### src/rtl/regfile_pkg.sv
// Shared register-file constants and types used by the register file and its writeback scheduler.
package regfile_pkg;

    localparam int unsigned XLEN       = 32;
    localparam int unsigned REG_ADDR_W = 5;
    localparam int unsigned NUM_REGS   = 32;

    typedef logic [REG_ADDR_W-1:0] reg_addr_t;
    typedef logic [XLEN-1:0]       xlen_t;
    typedef logic [NUM_REGS-1:0]   reg_mask_t;

    localparam reg_addr_t REG_ZERO = 5'd0;

endpackage

### src/rtl/regfile_wb_scheduler_arbiter.sv
// Combinational round-robin arbiter: first requester at or above ptr wins, wrapping to the bottom.
module rr_arbiter #(
    parameter int unsigned NUM_REQ = 2,
    parameter int unsigned PTR_W   = (NUM_REQ > 1) ? $clog2(NUM_REQ) : 1
) (
    input  logic [NUM_REQ-1:0] i_req,
    input  logic [PTR_W-1:0]   i_ptr,
    output logic [NUM_REQ-1:0] o_grant,
    output logic [PTR_W-1:0]   o_idx,
    output logic               o_any
);

    // Two passes replace the modulo walk: indices >= ptr first, then the wrapped ones below ptr.
    always_comb begin
        o_grant = '0;
        o_idx   = '0;
        o_any   = 1'b0;
        for (int unsigned i = 0; i < NUM_REQ; i++) begin
            if (!o_any && i_req[i] && (PTR_W'(i) >= i_ptr)) begin
                o_grant[i] = 1'b1;
                o_idx      = PTR_W'(i);
                o_any      = 1'b1;
            end
        end
        for (int unsigned i = 0; i < NUM_REQ; i++) begin
            if (!o_any && i_req[i] && (PTR_W'(i) < i_ptr)) begin
                o_grant[i] = 1'b1;
                o_idx      = PTR_W'(i);
                o_any      = 1'b1;
            end
        end
    end

endmodule

### src/rtl/regfile_wb_scheduler.sv
// Round-robin scheduler for the single register-file write port, with a pending-write
// scoreboard that drives the decode-stage read-after-write stall.
module regfile_wb_scheduler #(
    parameter int unsigned NUM_REQ    = 2,
    parameter int unsigned XLEN       = regfile_pkg::XLEN,
    parameter int unsigned REG_ADDR_W = regfile_pkg::REG_ADDR_W
) (
    input  logic                            clk,
    input  logic                            reset,
    input  logic [NUM_REQ-1:0]              req_valid,
    output logic [NUM_REQ-1:0]              req_ready,
    input  logic [NUM_REQ*REG_ADDR_W-1:0]   req_rd,
    input  logic [NUM_REQ*XLEN-1:0]         req_data,
    output logic                            RegWrite,
    output logic [REG_ADDR_W-1:0]           writeReg,
    output logic [XLEN-1:0]                 writeData,
    input  logic                            issue_valid,
    input  logic [REG_ADDR_W-1:0]           issue_rd,
    input  logic [REG_ADDR_W-1:0]           readReg1,
    input  logic [REG_ADDR_W-1:0]           readReg2,
    output logic                            raw_stall,
    output logic [regfile_pkg::NUM_REGS-1:0] busy_mask
);

    import regfile_pkg::*;

    localparam int unsigned PTR_W = $clog2(NUM_REQ);
    localparam logic [REG_ADDR_W-1:0] ZERO_RD = REG_ADDR_W'(REG_ZERO);

    logic [PTR_W-1:0]          r_rr_ptr;
    logic                      r_reg_write;
    logic [REG_ADDR_W-1:0]     r_write_reg;
    logic [XLEN-1:0]           r_write_data;
    logic [NUM_REGS-1:0]       r_busy;

    logic [NUM_REQ-1:0]        w_grant;
    logic [PTR_W-1:0]          w_grant_idx;
    logic                      w_grant_any;
    logic                      w_xfer;
    logic [REG_ADDR_W-1:0]     w_sel_rd;
    logic [XLEN-1:0]           w_sel_data;
    logic [NUM_REGS-1:0]       w_busy_next;

    rr_arbiter #(
        .NUM_REQ (NUM_REQ),
        .PTR_W   (PTR_W)
    ) u_arb (
        .i_req   (req_valid),
        .i_ptr   (r_rr_ptr),
        .o_grant (w_grant),
        .o_idx   (w_grant_idx),
        .o_any   (w_grant_any)
    );

    assign req_ready = reset ? '0 : w_grant;
    assign w_xfer    = !reset && w_grant_any;

    always_comb begin
        w_sel_rd   = '0;
        w_sel_data = '0;
        for (int unsigned i = 0; i < NUM_REQ; i++) begin
            if (w_grant[i]) begin
                w_sel_rd   = req_rd[i*REG_ADDR_W +: REG_ADDR_W];
                w_sel_data = req_data[i*XLEN +: XLEN];
            end
        end
    end

    // Clear before set so a same-register issue in the commit cycle keeps the bit.
    always_comb begin
        w_busy_next = r_busy;
        if (r_reg_write) begin
            w_busy_next[r_write_reg] = 1'b0;
        end
        if (issue_valid && (issue_rd != ZERO_RD)) begin
            w_busy_next[issue_rd] = 1'b1;
        end
        w_busy_next[0] = 1'b0;
    end

    always_ff @(posedge clk) begin
        if (reset) begin
            r_rr_ptr     <= '0;
            r_reg_write  <= 1'b0;
            r_write_reg  <= '0;
            r_write_data <= '0;
            r_busy       <= '0;
        end else begin
            r_busy <= w_busy_next;
            if (w_xfer) begin
                r_reg_write  <= (w_sel_rd != ZERO_RD);
                r_write_reg  <= w_sel_rd;
                r_write_data <= w_sel_data;
                r_rr_ptr     <= (w_grant_idx == PTR_W'(NUM_REQ-1)) ? '0 : w_grant_idx + 1'b1;
            end else begin
                r_reg_write  <= 1'b0;
            end
        end
    end

    assign RegWrite  = r_reg_write;
    assign writeReg  = r_write_reg;
    assign writeData = r_write_data;
    assign busy_mask = r_busy;
    assign raw_stall = r_busy[readReg1] | r_busy[readReg2];

endmodule
### config.mk
export PLATFORM = ihp-sg13g2
export DESIGN_NAME = regfile_wb_scheduler
export DESIGN_NICKNAME = d
export VERILOG_FILES = /design/src/rtl/regfile_pkg.sv /design/src/rtl/regfile_wb_scheduler_arbiter.sv /design/src/rtl/regfile_wb_scheduler.sv
export SDC_FILE = /design/constraint.sdc
export NUM_CORES = 1
export LEC_CHECK = 0
export ABC_AREA = 1
export BUFFER_PORTS_ARGS = -buffer_cell sg13g2_buf_2
export CORE_ASPECT_RATIO = 1.2
export CORE_MARGIN = 20
export CORE_UTILIZATION = 55
export DETAILED_ROUTE_END_ITERATION = 8
export PLACE_DENSITY = 0.95
export SLEW_MARGIN = 20
export SYNTH_ARGS = -nofsm -noshare
export SYNTH_HDL_FRONTEND = slang
export SYNTH_SLANG_ARGS = --single-unit
### constraint.sdc
create_clock -name clk -period 1.3 [get_ports clk]
set_input_delay 0.195 -clock clk [delete_from_list [all_inputs] [get_ports clk]]
set_output_delay 0.195 -clock clk [all_outputs]
set_load 0.02 [all_outputs]
-- Word-level counts from Yosys, hierarchy flattened
Cells that the tools add are included.
W data, S select, Z words.
- $add $sub $neg: 1
- order comparisons: 8
- muxes and demuxes: 22
- bitwise logic cells: 5
- reductions and logical operators: 14
- operators by type and width (operator ; count):
    $mux W32 ; 4
    $and A32 B32 Y32 ; 1
    $not A32 Y32 ; 1
    $or A32 B32 Y32 ; 1
    $lt A5 B6 Y1 const B ; 4
    $mux W1 ; 11
    $bmux W1 S5 ; 2
    $demux W1 S5 ; 2
    $ge A5 B1 Y1 const B ; 2
    $mux W5 ; 2
    $reduce_bool A5 Y1 ; 2
    $logic_and A1 B1 Y1 ; 8
    $logic_not A1 Y1 ; 3
    $mux W2 ; 1
    $reduce_or A2 Y1 ; 1
    $add A1 B1 Y1 const B ; 1
    $ge A1 B1 Y1 const A ; 1
    $lt A1 B1 Y1 const A ; 1
    $not A1 Y1 ; 1
    $or A1 B1 Y1 ; 1
- flip-flop bits (word level): 71
- output and inout port bits: 73

-- Longest topological paths before layout
Gate-level depths: netlist of the first run.
- word-level depth: 13
- gate-level depth with buffers: 11
- mapped depth without buffers: 9

-- Modules after synthesis
Synthesis of the first run repeated with hierarchy kept, for this count alone.
- cells, all modules: 542
- area total of the unflattened synthesis: 7943.1 um^2
- modules (own cells, without submodules) (module ; instances ; cells an instance ; area each (um^2) ; seq. area each (um^2)):
    regfile_wb_scheduler ; 1 ; 535 ; 7866.9 ; 3429.2
    rr_arbiter ; 1 ; 7 ; 76.2 ; 0.0

-- Worst setup path after synthesis of the first run
OpenSTA, ideal clock, no wires.
- path kind: input to output
- start point: in readReg1[2]
- end point: out raw_stall
- data arrival time: 0.827 ns
- data required time: 1.105 ns
- setup slack: 0.278 ns
- cell stages on the path: 10
- buffers on the path: 2
- cell sequence: buf_8 > buf_2 > nand2_1 > nand3_1 > nand3_1 > nand2_1 > a21oi_1 > nand2_1 > nand2_1 > nand2_1
- word-level cells in the longest chain between the ends: 3
- RTL lines (element ; line ; text):
    start, declared ; regfile_wb_scheduler.sv:19 ; input logic [REG_ADDR_W-1:0] readReg1,
    $bmux W1 S5 ; regfile_wb_scheduler.sv:105 ; assign raw_stall = r_busy[readReg1] | r_busy[readReg2];
    $mux W1 (not written as such) ; regfile_wb_scheduler.sv:105 ;
    $or A1 B1 Y1 ; regfile_wb_scheduler.sv:105 ;
    end, declared ; regfile_wb_scheduler.sv:21 ; output logic raw_stall,
Every way passes these cells. The select of a mux whose other input is x is not followed.

-- Worst setup path in the final report of the first run
- start point: reg r_busy[2] (netlist: busy_mask[2])
- end point: out raw_stall
- word-level cells in the longest chain between the ends: 3
- elaborated cells between the ends (all ways): 5
- RTL lines (element ; line ; text):
    start, declared ; regfile_wb_scheduler.sv:34 ; logic [NUM_REGS-1:0] r_busy;
    start signal, assigned ; regfile_wb_scheduler.sv:89 ; r_busy <= w_busy_next;
    $bmux W1 S5 ; regfile_wb_scheduler.sv:105 ;
    $mux W1 (not written as such) ; regfile_wb_scheduler.sv:105 ;
    $or A1 B1 Y1 * ; regfile_wb_scheduler.sv:105 ;
Every way passes the cells marked *; elsewhere a longest branch is shown, timed or not. The select of a mux whose other input is x is not followed.

==> summary.md, run 1 <==
| Metric | Value |
|---|---|
| HPWL Detailed | `16400 µm` |
| Crit path max-delay family | `simple AND/OR/NAND/NOR gates` |
| Initial Util | `58.1%` |
| Worst IR Drop VDD | `9260 µV` |
| # IOs | `167` |
| Hold Violations, Final | `0` |
| # setup viols final | `1` |
| Cells after Synth | `514` |
| Mapped cell area | `0.00742 mm²` |
| Hold buffer count at CTS | `0` |
| Initial antenna violation count | `0` |
| Critical path's slowest cell | `dfrbpq_2` |
| Area of the multi-input gates | `0.00327 mm²` |
| NetSw | `1.10 mW` |
| Status | `finished, violations left` |
| Remaining Overflow, GRT | `0` |
| Post-Layout Cell Count | `810` |
| Violated checks | `max-fanout violations, negative setup slack` |
| Largest net degree at the start of global routing | `17` |
| P per Cell Area | `536 mW/mm²` |
| Combinational power share | `13.5%` |
| Post-DRT Antenna Nets | `0` |
| Setup crit end kind | `output pin` |
| Worst relative slew slack | `84.4%` |
| Sequential area share after synthesis | `46.2%` |
| Internal power | `4.29 mW` |
| Residual DRC | `0` |
| Setup Skew | `3.49 ps` |
| Commonest cells in the netlist | `nand2_1 (96), o21ai_1 (72), a21oi_1 (71), dfrbpq_1 (70), nand3_1 (49)` |
| Die Area | `0.0244 mm²` |
| Critical Path RT | `1110 ps` |
| RSZ-0062 raised after global routing | `true` |
| Global-route usage over all layers | `11.1%` |
| Power Total | `5.39 mW` |
| Buffer and inverter count on the worst path | `1` |
| CTS tree | `done` |
| Placed inst area | `0.00937 mm²` |
| Mean Syn Cell Area | `14.4 µm²` |
| Largest area contributor in the synthesized netlist | `dfrbpq_1` |
| Max-fanout violation count | `1` |
| Antenna diode count | `0` |
| Clock-pin slew on the worst setup and hold paths | `30 ps` |
| Total vias in the final route | `4756` |
| Leakage | `241 nW` |
| Final Slew Violations | `0` |
| Worst Path Arrival | `1140 ps` |
| CTS buffer count | `17` |
| Sequential group share of total power | `57.8%` |
| First-pass GRT wire length | `30300 µm` |
| CTS Root Buffer Type | `buf_4` |
| Measured slew at the worst slew-check pin | `392 ps` |
| Area Growth Syn to Fin | `35.5%` |
| Clk network pwr share | `28.6%` |
| Nets | `896` |
| Critical Path Source Type | `register` |
| Top cells by area, synth | `dfrbpq_1 (46%), nand2_1 (9.4%), o21ai_1 (8.8%)` |
| Clock sink count | `70` |
| Core area | `0.0128 mm²` |
| Total area of sequential cells | `0.00348 mm²` |
| Max_cap viols | `0` |
| H-tree lvl count | `4` |
| Die width | `146 µm` |
| Max FO, Critical Path | `4` |
| Detailed-route wire length per cell | `25.1 µm` |
| Insertion delay to the later sink of the worst-skew pair | `330 ps` |
| Number of port buffers | `165` |
| Vias in the first global route | `4482` |
| Crit Path Category | `register to output pin` |
| Final Worst Setup Slack | `-38.8 ps` |
| CP most frequent cell | `nand2_1` |
| Final Instance Area | `0.0101 mm²` |
| RD Place Congestion | `0.630` |
| Initial DRC count | `322` |
| FF+latch count, synth | `70` |
| Detailed Routing Iterations Pass 1 | `5` |
| Setup slack at placement | `15.3 ps` |
| # rows | `32` |
| CP Cell Sequence | `nand2_1 > nand3_1 > a21oi_1 > nand2_1 > nand2_1 > nand2_1 > nand2_1 > nand2_1 > buf_2` |
| Post-synth top area share | `46.2%` |
| Distinct cells, synth | `27` |
| # Taps | `0` |
| Ys flop type | `dfrbpq_1` |
| Routed wire length | `20300 µm` |
| Final Critical Period | `1340 ps` |
| Worst-case clock buffer depth | `2` |
| Syn. warnings | `1` |
| Switch share | `20.3%` |
| Min-Delay Path Class | `input port to register` |
| Most numerous cell in the Yosys netlist | `nand2_1` |
| Max incr delay on CP | `200 ps` |
| Layout cell share with drive strength beyond 1 | `30.1%` |
| Period Utilization, post-route | `103%` |
| Placed insts | `764` |
| Peak Freq | `0.747 GHz` |
| Filler cells | `539` |
| Vias per std cell | `5.87` |
| Die H | `167 µm` |
[layer usage]
| layer | GRT usage [%] | up-vias | routed length [µm] |
|---|---|---|---|
| Metal1 | - | 2358 | - |
| Metal2 | 27.0 | 2156 | 9550 |
| Metal3 | 17.9 | 238 | 9450 |
| Metal4 | 0.373 | 4 | 1310 |
| Metal5 | 0 | - | 26 |
[logic make-up (layout without fill, tap and decap cells)]
family          Yosys count  in the layout  synth area share [%]
flops                    70             70                  46.2
simple gates            183            183                  20.2
buf+inv                  75            302                  9.81
other cells               2             71                 0.196
compound gates          184            184                  23.6
[what timing repair did]
action,in CTS,in global routing
pin swaps,5,19
resized for setup,14,26
cloned,0,0
setup endpoints to repair,1,16
setup buffers,4,15
[stage by stage]
step                      setup TNS, ps  hold WS, ps  utilization, %
after floorplan                       0          296               -
after global placement                0          308            73.3
after detailed placement              0          313            73.3
after CTS                         -29.9         50.3            77.3
after global routing               -116         63.5            78.7
final                             -38.8         64.9            78.7
[final cells by class]
cell class / instances / area share [%]
repair buffers: 236 / 20.7
inverters: 39 / 2.53
tie cells: 71 / 5.13
flip-flops and latches: 70 / 34.7
multi-input cells: 367 / 32.5
clock inverters: 10 / 0.542
clock buffers: 17 / 3.90
[worst reg2reg max path, stage by stage, from the launching register on]
cell	delay, ps
dfrbpq_1	190
nand2_1	60
inv_1	60
nor2b_2	40
nand2_1	40
inv_1	50
nor2_2	90
buf_8	100
inv_16	30
buf_4	80
buf_2	120
o21ai_1	130
a21oi_1	60
[final timing paths]
check,from,to,slack (ps),cells past startpoint
worst min register to register,busy_mask[1],busy_mask[1],320,2
worst max register to register,r_rr_ptr,writeData[21],120,12
worst min-delay path,req_valid[0],r_rr_ptr,60,3
worst max-delay path,busy_mask[2],raw_stall,-40,9
[flip-flops by register name (all words and copies together), names as in the netlist]
register   cells
RegWrite       1
busy_mask     31
r_rr_ptr       1
writeData     32
writeReg       5
[cells in the final DEF, fill, tap and decap left out]
cell type	n
nand2_2	6
dfrbpq_1	40
nand4_1	3
buf_1	60
buf_8	19
nand2b_1	3
tielo	1
nor2b_2	2
nor2_2	2
nand3b_1	2
inv_16	1
nor2b_1	2
a21oi_2	3
buf_2	172
nor4_1	1
a21oi_1	70
nand2_1	91
nor2_1	9
buf_4	2
inv_1	41
nor3_1	13
tiehi	70
dfrbpq_2	30
nand3_1	49
o21ai_1	72
inv_2	7
a22oi_1	39
[power by group through the flow]
stage | Clock (mW) | Sequential, mW | Combinational, mW
after detailed placement | 0 | 3.14 | 0.692
after floorplan | 0 | 3.19 | 0.371
after global placement | 0 | 3.13 | 0.667
after global routing | 1.65 | 3.13 | 0.788
final | 1.54 | 3.12 | 0.729
after CTS | 1.57 | 3.11 | 0.701
No activity file was read; power rests on OpenSTA's default activity.
==> run 2: changes to the inputs <==
==> constraint.sdc (replaced) <==
create_clock -name clk -period 1.3 [get_ports clk]
set_input_delay 0 -clock clk [delete_from_list [all_inputs] [get_ports clk]]
set_output_delay 0 -clock clk [all_outputs]
set_load 0.02 [all_outputs]
==> run 2 against run 1 <==
  * The flow still finishes with violations (max-fanout violations, negative setup slack)
  * Fmax increased by 0.77%
  * Utilization is 8.9 points higher
  * Setup slack improved by 10 ps
  * Sequential power hardly changed
  * Via count grew 29%
  * Clock-buffer cell count did not move
  * Power increased by 6.5%
  * Sequential share of layout area fell by 4.0 points
  * Clock skew rose by 3.4 ps
  * Clock power grew 5%
  * Final cell count grew 7.3%
  * Worst hold slack got worse by 30 ps
  * Critical path type is now register to register
  * Highest routed layer unchanged
==> summary.md, run 2 (same netlist as run 1, synthesis figures left out) <==
| Metric | Value |
|---|---|
| Status | `finished, violations left` |
| Violated checks | `max-fanout violations, negative setup slack` |
| Max incr delay on CP | `210 ps` |
| Critical Path Source Type | `register` |
| Global routing Metal4 resource utilization | `2.65%` |
| Layout cell share with drive strength beyond 1 | `24.9%` |
| Antenna diode count | `0` |
| Clock sink count | `70` |
| Area Growth Syn to Fin | `50.8%` |
| Most common cell after layout, fill and taps aside | `buf_2` |
| First-pass GRT wire length | `41900 µm` |
| Area of the multi-input gates | `0.00325 mm²` |
| Measured slew at the worst slew-check pin | `435 ps` |
| P per Cell Area | `513 mW/mm²` |
| Max FO, Critical Path | `7` |
| CTS tree | `done` |
| Insertion delay to the later sink of the worst-skew pair | `340 ps` |
| Worst relative slew slack | `82.7%` |
| Final core utilization | `87.6%` |
| Initial antenna violation count | `0` |
| Clock-pin slew on the worst setup and hold paths | `40 ps` |
| Leakage | `219 nW` |
| Min-Delay Path Class | `input port to register` |
| Metal3 Use GR | `23.5%` |
| Die H | `167 µm` |
| Setup slack at placement | `70.4 ps` |
| Max-fanout violation count | `1` |
| Global-route usage over all layers | `15.6%` |
| # Taps | `0` |
| CTS Root Buffer Type | `buf_4` |
| Worst IR Drop VDD | `4260 µV` |
| Critical path's slowest cell | `dfrbpq_1` |
| Post-DRT Antenna Nets | `0` |
| Number of port buffers | `165` |
| Die Area | `0.0244 mm²` |
| Core area | `0.0128 mm²` |
| Crit Path Category | `register to register` |
| Final Critical Period | `1330 ps` |
| HPWL Detailed | `17100 µm` |
| H-tree lvl count | `4` |
| Hold Violations, Final | `0` |
| Period Utilization, post-route | `102%` |
| Final Worst Setup Slack | `-28.5 ps` |
| Die width | `146 µm` |
| Total area of sequential cells | `0.00343 mm²` |
| CTS buffer count | `17` |
| Detailed Routing Iterations Pass 1 | `5` |
| Routed wire length | `31300 µm` |
| Final hold slack | `35.3 ps` |
| Initial DRC count | `727` |
| CP Cell Sequence | `nand2_1 > inv_2 > nor2b_2 > nand2_1 > inv_2 > nor2_2 > buf_8 > inv_16 > buf_8 > buf_1 > o21ai_1 > a21oi_1` |
| Worst Path Arrival | `1520 ps` |
| Vias per std cell | `7.06` |
| Peak Freq | `0.753 GHz` |
| # IOs | `167` |
| Filler cells | `351` |
| Largest net degree at the start of global routing | `17` |
| Remaining Overflow, GRT | `0` |
| Max_cap viols | `0` |
| Initial Util | `58.1%` |
| # rows | `32` |
| Max reg flops | `32` |
| Residual DRC | `0` |
| # setup viols final | `3` |
| Final Slew Violations | `0` |
| Most frequent cells in the layout | `buf_2 (174), nand2_1 (96), dlygate4sd3_1 (79), o21ai_1 (72)` |
| Power Total | `5.74 mW` |
| Detailed-route wire length per cell | `36.0 µm` |
| Critical Path RT | `1490 ps` |
| Setup crit end kind | `register` |
| Grt Metal2 use | `38.2%` |
| Nets | `955` |
| Global route hottest layer | `Metal2` |
| Vias in the first global route | `5396` |
| Total vias in the final route | `6139` |
| Worst-case clock buffer depth | `2` |
| Setup Skew | `6.89 ps` |
| RD Place Congestion | `0.650` |
==> run 2: cell types whose count changed in the layout (fill, tap and decap cells not counted), moves of 2 or more <==
cell / change
buf_4: +2
dlygate4sd3_1: +79
buf_1: -27
nand2_2: -5
nand2_1: +5
dfrbpq_1: +30
buf_2: +2
buf_8: +2
dfrbpq_2: -30
==> run 2: where the power goes <==
part	total [mW]	switching, mW	internal [mW]
combinational	0.999	0.580	0.420
clock	1.61	0.656	0.951
sequential	3.13	0.0749	3.06
total	5.74	1.31	4.43
==> run 2: final timing paths <==
path,start,end,slack (ps),cells after the start
max reg2reg,r_rr_ptr,writeData[3],-30,12
min,issue_rd[1],busy_mask[16],40,4
min reg2reg,busy_mask[3],busy_mask[3],340,2
max,r_rr_ptr,writeData[3],-30,12
==> run 2: what timing repair did <==
| item | 4_1_cts | 5_1_grt |
|---|---|---|
| setup buffers | 0 | 5 |
| endpoints found under the hold margin | 57 | 3 |
| gates resized for setup | 0 | 25 |
| setup endpoints to repair | 0 | 37 |
| hold buffers | 81 | 2 |
==> run 2: cell type report <==
class,count,area share (%)
clock buffers,17,3.50
clock inverters,10,0.487
inverters,39,2.32
multi-input cells,367,29.1
flip-flops and latches,70,30.7
tie cells,71,4.61
repair buffers,295,29.4
==> run 2: worst max-delay path, delay by kind of cell, from the launching register on <==
| kind | cells | cell delay [ps] |
|---|---|---|
| DFF | 1 | 210 |
| buffers and inverters | 6 | 440 |
| AOI/OAI and AO/OA | 2 | 230 |
| and+or+nand+nor | 4 | 310 |
==> run 2: per-layer routing <==
layer | vias to the layer above | wire length, µm
Metal2 | 2811 | 12600
Metal4 | 49 | 5220
Metal3 | 808 | 13100
Metal5 | - | 365
Metal1 | 2471 | -
==> run 2: per-stage QoR <==
stage / cell area [µm²] / TNS, ps / cells
final: 11200 / -62.2 / 869
after global routing: 11200 / -413 / 869
after CTS: 11100 / 0 / 865
after detailed placement: 9300 / 0 / 757
after global placement: 9300 / 0 / 757
after floorplan: 7920 / 0 / 583
==> run 3: changes to the inputs <==
Settings changed: CORE_UTILIZATION 55 to 56, CTS_BUF_LIST from default to sg13g2_buf_4, REMOVE_ABC_BUFFERS from default to 1.
==> run 3 against run 2 <==
  * The flow still finishes with violations (max-fanout violations, negative setup slack)
  * Largest power group unchanged
  * Sequential power hardly changed
  * Worst hold slack lost 15 ps
  * Setup slack improved by 7.3 ps
  * Critical endpoint is now writeData[2]
==> summary.md, run 3 (same netlist as run 1, synthesis figures left out) <==
| Metric | Value |
|---|---|
| Status | `finished, violations left` |
| Violated checks | `max-fanout violations, negative setup slack` |
| Vias in the first global route | `5267` |
| Initial DRC count | `853` |
| Initial Util | `58.6%` |
| Leakage | `224 nW` |
| Total vias in the final route | `5998` |
| Final core utilization | `85.9%` |
| Worst IR Drop VDD | `6070 µV` |
| Core area | `0.0127 mm²` |
| HPWL Detailed | `17000 µm` |
| CTS buffer count | `17` |
| Post-Layout Cell Count | `863` |
| P per Cell Area | `479 mW/mm²` |
| Worst Path Arrival | `1470 ps` |
| CTS tree | `done` |
| Combinational power share | `18.7%` |
| Most frequent cells in the layout | `buf_2 (174), nand2_1 (95), o21ai_1 (72), tiehi (70), a21oi_1 (70)` |
| Switch share | `24.2%` |
| Layout cell share with drive strength beyond 1 | `25.0%` |
| Clock sink count | `70` |
| Setup crit end kind | `register` |
| Total area of sequential cells | `0.00343 mm²` |
| Max reg flops | `32` |
| Number of port buffers | `165` |
| Detailed-route wire length per cell | `35.4 µm` |
| Buffer and inverter count on the worst path | `6` |
| Detailed Routing Iterations Pass 1 | `5` |
| Routed wire length | `30600 µm` |
| Antenna diode count | `0` |
| Area Growth Syn to Fin | `46.6%` |
| Area of the multi-input gates | `0.00327 mm²` |
| Residual DRC | `0` |
| CTS Root Buffer Type | `buf_4` |
| Sequential group share of total power | `60.0%` |
| Die width | `145 µm` |
| Die Area | `0.0241 mm²` |
| Initial antenna violation count | `0` |
| Max FO, Critical Path | `7` |
| Remaining Overflow, GRT | `0` |
| # setup viols final | `1` |
| Final Worst Setup Slack | `-21.2 ps` |
| Clock-pin slew on the worst setup and hold paths | `50 ps` |
| Critical path's slowest cell | `dlygate4sd3_1` |
| Max_cap viols | `0` |
| Clk network pwr share | `21.3%` |
| Max-fanout violation count | `1` |
| Crit path max-delay family | `buffers and inverters` |
| Critical Path RT | `1450 ps` |
| Final Slew Violations | `0` |
| Period Utilization, post-route | `102%` |
| Setup slack at placement | `59.3 ps` |
| CP most frequent cell | `buf_1` |
| NetSw | `1.26 mW` |
| Placed insts | `762` |
| Die H | `166 µm` |
| Vias per std cell | `6.95` |
| Worst relative slew slack | `80.7%` |
| RD Place Congestion | `0.634` |
| Crit Path Category | `input port to register` |
| # rows | `32` |
| Post-DRT Antenna Nets | `0` |
| Measured slew at the worst slew-check pin | `483 ps` |
| Worst-case clock buffer depth | `2` |
| Peak Freq | `0.757 GHz` |
| H-tree lvl count | `4` |
| Final Critical Period | `1320 ps` |
| Nets | `949` |
| Critical Path Source Type | `input port` |
| Internal power | `3.95 mW` |
| Hold Violations, Final | `0` |
| Max incr delay on CP | `360 ps` |
| Insertion delay to the later sink of the worst-skew pair | `300 ps` |
| Filler cells | `352` |
| # Taps | `0` |
| First-pass GRT wire length | `40700 µm` |
| Largest net degree at the start of global routing | `17` |
| Setup Skew | `11.5 ps` |
| # IOs | `167` |
| Power Total | `5.21 mW` |
| Global-route usage over all layers | `15.4%` |
| Min-Delay Path Class | `input port to register` |
| CP Cell Sequence | `dlygate4sd3_1 > buf_2 > inv_1 > buf_1 > buf_1 > buf_1 > o21ai_1 > a21oi_2` |
| Most common cell after layout, fill and taps aside | `buf_2` |
-- run 3: cell count changes in the layout (fill, tap and decap cells not counted), sizes merged --
cell / previous run / this run
buf: 232 / 239
dlygate4sd2: 1 / 0
dlygate4sd3: 79 / 67
-- run 3: timing repair --
item,CTS,global route
setup buffers,0,7
hold buffers,67,0
hold endpoints to repair,39,0
gates resized for setup,0,18
setup endpoints to repair,0,37
-- run 3: through the flow --
step	TNS (ps)	instance area (µm²)	hold slack (ps)
6_report	-21.2	10900	20.4
5_1_grt	-63.6	10900	7.79
4_1_cts	0	10700	0.693
3_5_place_dp	0	9330	172
3_3_place_gp	0	9330	158
2_1_floorplan	-2820	7440	43.6
-- run 3: path summary, 6_finish.rpt --
path | from | end | slack [ps] | cells after the start
setup / recovery | reset | writeData[2] | -20 | 8
hold reg to reg | busy_mask[3] | busy_mask[3] | 340 | 2
setup reg to reg | r_rr_ptr | writeData[2] | -20 | 12
hold / removal | issue_rd[3] | busy_mask[18] | 20 | 4
-- run 3: power groups by stage --
stage / Combinational [mW] / Sequential (mW) / Clock (mW)
global route: 1.02 / 3.13 / 1.18
CTS: 0.820 / 3.11 / 1.02
floorplan: 0.278 / 3.19 / 0
finish: 0.975 / 3.13 / 1.11
detailed placement: 0.692 / 3.14 / 0
global placement: 0.659 / 3.14 / 0
-- run 3: area by class of cell --
cell class / instances / share of cell area [%]
clock buffers: 17 / 2.27
clock inverters: 10 / 0.500
inverters: 39 / 2.39
multi-input cells: 367 / 30.0
flip-flops and latches: 70 / 31.5
tie cells: 71 / 4.74
repair buffers: 289 / 28.5
-- run 3: routing by layer --
layer	wire, µm	GRT usage [%]
Metal2	12400	38.7
Metal3	12500	22.5
Metal4	5330	2.31
Metal5	340	0.191
-- run 3: worst reg2reg max path: stages, from the launching register on --
cell and delay, ps:
dfrbpq_2 210, nand2_2 70, inv_2 50, nor2b_2 40, nand2_1 60, inv_2 50, nor2_2 80, buf_8 100
inv_16 30, buf_8 90, buf_8 80, o21ai_1 220, a21oi_2 100
